===== src/rtl/pulse_train_tx.sv =====
//==============================================================================
// pulse_train_tx : emits exactly N clean high/low pulses per accepted request.
// Optional abort feature: PULSE_TRAIN_ABORT_EN.               Rev 1.0
//==============================================================================
`default_nettype none

module pulse_train_tx #(
    parameter int CNT_W    = 8,
    parameter int HIGH_CYC = 1,
    parameter int LOW_CYC  = 1
) (
    input  logic             clock,
    input  logic             reset,
    input  logic             req_valid,
    input  logic [CNT_W-1:0] req_count,
`ifdef PULSE_TRAIN_ABORT_EN
    input  logic             abort,
    output logic             aborted,
`endif
    output logic             req_ready,
    output logic             aout,
    output logic             busy,
    output logic             done,
    output logic [CNT_W-1:0] remaining
);

    localparam int PH_MAX = (HIGH_CYC > LOW_CYC) ? HIGH_CYC : LOW_CYC;
    localparam int PH_W   = $clog2(PH_MAX) + 1;
    localparam logic [PH_W-1:0] HIGH_LAST = PH_W'(HIGH_CYC - 1);
    localparam logic [PH_W-1:0] LOW_LAST  = PH_W'(LOW_CYC - 1);

    typedef enum logic [1:0] {
        IDLE = 2'd0,
        HIGH = 2'd1,
        LOW  = 2'd2
    } state_t;

    state_t           state;
    state_t           state_nx;
    logic [PH_W-1:0]  phase;
    logic [PH_W-1:0]  phase_nx;
    logic [CNT_W-1:0] remaining_nx;
    logic             done_nx;
    logic             aout_nx;
    logic             busy_nx;
    logic             ready_nx;
    logic             accept;

    assign accept = req_valid && req_ready;

`ifdef PULSE_TRAIN_ABORT_EN
    logic aborted_nx;
    logic abort_hit;

    assign abort_hit = abort && (state != IDLE);
`endif

    always_comb begin
        state_nx     = state;
        phase_nx     = phase;
        remaining_nx = remaining;
        done_nx      = 1'b0;
`ifdef PULSE_TRAIN_ABORT_EN
        aborted_nx   = 1'b0;
`endif
        case (state)
            IDLE: begin
                if (accept) begin
                    if (req_count == '0) begin
                        done_nx = 1'b1;
                    end else begin
                        state_nx     = HIGH;
                        phase_nx     = '0;
                        remaining_nx = req_count;
                    end
                end
            end
            HIGH: begin
                // Pulse counts as completed once its high phase ends.
                if (phase == HIGH_LAST) begin
                    state_nx     = LOW;
                    phase_nx     = '0;
                    remaining_nx = remaining - CNT_W'(1);
                end else begin
                    phase_nx = phase + PH_W'(1);
                end
            end
            LOW: begin
                if (phase == LOW_LAST) begin
                    phase_nx = '0;
                    if (remaining != '0) begin
                        state_nx = HIGH;
                    end else begin
                        state_nx = IDLE;
                        done_nx  = 1'b1;
                    end
                end else begin
                    phase_nx = phase + PH_W'(1);
                end
            end
            default: begin
                state_nx = IDLE;
                phase_nx = '0;
            end
        endcase
`ifdef PULSE_TRAIN_ABORT_EN
        // Abort overrides everything, including a coincident completion.
        if (abort_hit) begin
            state_nx     = IDLE;
            phase_nx     = '0;
            remaining_nx = remaining;
            done_nx      = 1'b0;
            aborted_nx   = 1'b1;
        end
`endif
        aout_nx  = (state_nx == HIGH);
        busy_nx  = (state_nx != IDLE);
        ready_nx = (state_nx == IDLE);
    end

    always_ff @(posedge clock or posedge reset) begin
        if (reset) begin
            state     <= IDLE;
            phase     <= '0;
            remaining <= '0;
            done      <= 1'b0;
            aout      <= 1'b0;
            busy      <= 1'b0;
            req_ready <= 1'b0;
        end else begin
            state     <= state_nx;
            phase     <= phase_nx;
            remaining <= remaining_nx;
            done      <= done_nx;
            aout      <= aout_nx;
            busy      <= busy_nx;
            req_ready <= ready_nx;
        end
    end

`ifdef PULSE_TRAIN_ABORT_EN
    always_ff @(posedge clock or posedge reset) begin
        if (reset) begin
            aborted <= 1'b0;
        end else begin
            aborted <= aborted_nx;
        end
    end
`endif

endmodule

`default_nettype wire


===== config.mk =====
export PLATFORM = ihp-sg13g2
export DESIGN_NAME = pulse_train_tx
export DESIGN_NICKNAME = d
export VERILOG_FILES = /design/src/rtl/pulse_train_tx.sv
export SDC_FILE = /design/constraint.sdc
export NUM_CORES = 1
export LEC_CHECK = 0
export ABC_AREA = 0
export BUFFER_PORTS_ARGS = -buffer_cell sg13g2_buf_2
export CAP_MARGIN = 20
export CORE_AREA = 18 18 81 84
export DETAILED_ROUTE_END_ITERATION = 7
export DIE_AREA = 0 0 99 102
export GPL_TIMING_DRIVEN = 0
export SETUP_SLACK_MARGIN = 0.02
export SYNTH_ARGS = -nofsm -noshare
export SYNTH_HDL_FRONTEND = slang
export SYNTH_SLANG_ARGS = --single-unit

===== constraint.sdc =====
create_clock -name clock -period 1.35 [get_ports clock]
set_clock_uncertainty 0.15 [all_clocks]
set_input_delay 0.27 -clock clock [delete_from_list [all_inputs] [get_ports clock]]
set_output_delay 0.27 -clock clock [all_outputs]
set_load 0.1 [all_outputs]

==> run_results.csv <==
group,metric,value,unit
run_status,status,"completed",
sta,min_period,1.23,ns
place,place_area,0.00155,sq mm
worst_setup_path,cp_max_fo,8,
drt,route.metal3.wl,1220,microns
worst_setup_path,required,1.24,ns
sta,tightestPinTransition,0.241,ns
floorplan,die_height,102,microns
synth,synth.net_count,90,
global_route,antenna_found_initial,0,
worst_setup_path,rrSetupSlack,0.12,ns
global_route,overflow,0,
pwr,p_comb_share,50.0,%
floorplan,row_count,17,
global_route,grt_pass1_vias,685,
clock_network,cts_num_sinks,13,
sta,hold_viol_final,0,
clock_network,clkTransAtPathRegs,0.08,ns
drt,metal4_length,15,microns
layout,design_area,0.00159,sq mm
worst_setup_path,cp-end-kind,"flip-flop",
global_route,grt_use_metal4,0,%
drt,ant_nets,0,
synth,synth-compound-area-share,6.26,%
pwr,cellLeakagePower,0.156,uW
sta,rsz0062_at_grt,"no",
global_route,grt_pass1_wl,4320,microns
pwr,seqPwrFrac,43.8,%
synth,ys_ff_latch,13,
run,maxCapViolCount,0,
synth,ys_types,24,
clock_network,clk_path_buf_depth,2,
pwr,p_int,1070,uW
global_route,grt_use_metal2,9.92,%
worst_setup_path,startpoint,"state[1]",
floorplan,n_tap_cell,0,
drt,drt_iter0_drc,72,
synth,syn-instance-count,79,
sta,fin_setup_tns,0,ns
floorplan,die_area,0.0101,sq mm
synth,synth_comb_area_leader,"simple AND/OR/NAND/NOR gates",
floorplan,floorplan.initialDensity,32.5,%
clock_network,cts_made_buffers,3,
global_route,grt_max_degree,9,
floorplan,core,0.00401,sq mm
synth,syn-cell-area,0.00130,sq mm
sta,setup_viol,0,
floorplan,io_pins,23,
hold_path,hold_end,"remaining[1]",
global_route,grtUsagemetal3,6.28,%
sta,period_share,91.2,%
pwr,switching_share,47.7,%
place,dpl.hpwl,2220,microns
sta,slew_headroom,90.4,%
synth,synth-xor-area-share,0,%
synth,synth_area_leaders,"dfrbpq_1 49%, nor3_1 11%, nor2_1 5.6%, a221oi_1 3.3%, nor4_2 3.3%",
pwr,p_clk_share,6.2,%
drt,vias,686,
worst_setup_path,rr_startpoint,"state[1]",
pwr,vdd_ir_drop_max,5.89,mV
synth,muxShareOfSynthArea,2.92,%
global_route,grt.busiest_layer,"Metal2",
clock_network,cts_tree,"built",
place,gp_routability_congestion,0.492,
drt,drc,0,
synth,synth-seq-area-share,48.8,%
clock_network,htree_levels,1,
clock_network,cts-root-buf,"buf_2",
synth,synth_simple_gate_area_share,39.5,%
layout,drive_gt1_share,34.5,%
hold_path,hold_start,"req_count[1]",
worst_setup_path,start_kind,"flip-flop",
layout,area_growth,22.0,%
drt,firstDrtPassIters,4,
layout,antennaDiodeCount,0,
synth,syn_avg_cell_area,16.5,sq um
drt,via_per_inst,6.24,
synth,synth_top_cell_area_share,48.8,%
worst_setup_path,crit_type,"reg2reg",
floorplan,die_w,99,microns
synth,yosys_warnings,1,
sta,drv_fanout,0,
hold_path,whs_path_depth,3,
place,io_buffers,22,
worst_setup_path,reg2regPathDepth,5,
worst_setup_path,cp_data_arrival_time,1.12,ns
worst_setup_path,r2r_end,"remaining[4]",
drt,metal2_length,1560,microns
hold_path,holdCritPathClass,"in2reg",
pwr,p_switching,971,uW
sta,hold_slack,0.174,ns
sta,timing.final.max_slew_violations,0,
layout,nets,122,
clock_network,clock_latency,0.17,ns
pwr,powerDensity,1280,mW/mm^2
global_route,track_usage,3.96,%
drt,finalWirelength,2800,microns
synth,yosysTopAreaCell,"dfrbpq_1",
drt,wl_per_cell,25.5,microns
sta,fmax,812,MHz
## routing by layer
metal / part of all wire [%] / vias to the layer above
Metal5: 0 / -
Metal4: 0.54 / 0
Metal3: 44 / 11
Metal2: 56 / 312
Metal1: - / 363
## state kept, by name (all words and copies together), names as in the netlist
register	count
aout	1
remaining	8
busy	1
req_ready	1
done	1
state	1
## cell type report
type,count,area (sq um)
multi-input combinational,61,640
timing repair buffer,27,238
buffer,2,16.3
clock inverter,1,5.44
clock buffer,3,27.2
fill,262,2420
inverter,3,18.1
sequential,13,646
## worst max-delay path by stage
stage	to	slack, ns
2_1_floorplan	remaining[4]	0.03
3_3_place_gp	req_ready	0.03
3_5_place_dp	req_ready	-0.03
4_1_cts	remaining[0]	0.04
5_1_grt	remaining[2]	0.05
6_report	remaining[4]	0.12
## logic make-up (layout without fill, tap and decap cells)
kind of cell	after synthesis	count (layout)
flip-flops	13	13
AND/OR/NAND/NOR	53	53
buffers and inverters	5	36
multiplexers	2	2
AO/OA/AOI/OAI	6	6
## power by group through the flow
stage	logic, uW	registers (uW)	clock network [uW]
after floorplan	281	1380	0
after global placement	989	890	0
after detailed placement	1010	902	0
after CTS	1010	888	127
after global routing	1070	906	143
final	1020	892	126
## per-stage QoR
stage,total power (uW),setup WS [ns],utilization (%),cells
after floorplan,1660,0.0313,-,79
after global placement,1880,0.0278,37.7,101
after detailed placement,1910,-0.0258,38.6,106
after CTS,2030,0.0412,39.5,110
after global routing,2120,0.0504,39.7,110
final,2040,0.119,39.7,110
## worst max-delay path, stage by stage, from the launching register on
cell	delay, ns
dfrbpq_1	0.24
nand2b_2	0.14
buf_1	0.11
buf_1	0.19
nand2_1	0.13
a221oi_1	0.15
## Yosys cell counts
master / number
a21o_1: 1
a21oi_2: 1
a221oi_1: 3
a22oi_1: 1
and2_1: 4
and3_1: 3
buf_1: 1
buf_2: 1
dfrbpq_1: 13
inv_1: 3
mux2_1: 1
mux2_2: 1
nand2_1: 4
nand2b_1: 1
nand3_1: 3
nand3b_1: 1
nand4_1: 2
nor2_1: 10
nor2b_1: 1
nor3_1: 16
nor4_1: 3
nor4_2: 2
or2_1: 1
or4_1: 2
## cells in the final DEF, fill, tap and decap left out
cell | netlist | layout
a21oi_2 | 1 | 1
nor2b_1 | 1 | 1
nand3b_1 | 1 | 1
mux2_2 | 1 | 1
a22oi_1 | 1 | 1
dfrbpq_2 | 0 | 5
or4_1 | 2 | 2
and2_1 | 4 | 4
buf_2 | 1 | 27
nand2_1 | 4 | 4
inv_2 | 0 | 1
dfrbpq_1 | 13 | 8
buf_1 | 1 | 5
and3_1 | 3 | 3
nor4_2 | 2 | 2
mux2_1 | 1 | 1
nor2_1 | 10 | 10
nor4_1 | 3 | 3
nor3_1 | 16 | 16
a21o_1 | 1 | 1
nand4_1 | 2 | 2
a221oi_1 | 3 | 3
inv_1 | 3 | 3
or2_1 | 1 | 1
nand3_1 | 3 | 3
nand2b_2 | 0 | 1
## what timing repair did
action                                  4_1_cts  5_1_grt
endpoints found under the setup margin        0        7
setup buffers                                 0        0
hold buffers                                  0        0
resized for setup                             0        3
hold endpoints to repair                      0        0
(Power assumes the default switching activity.)
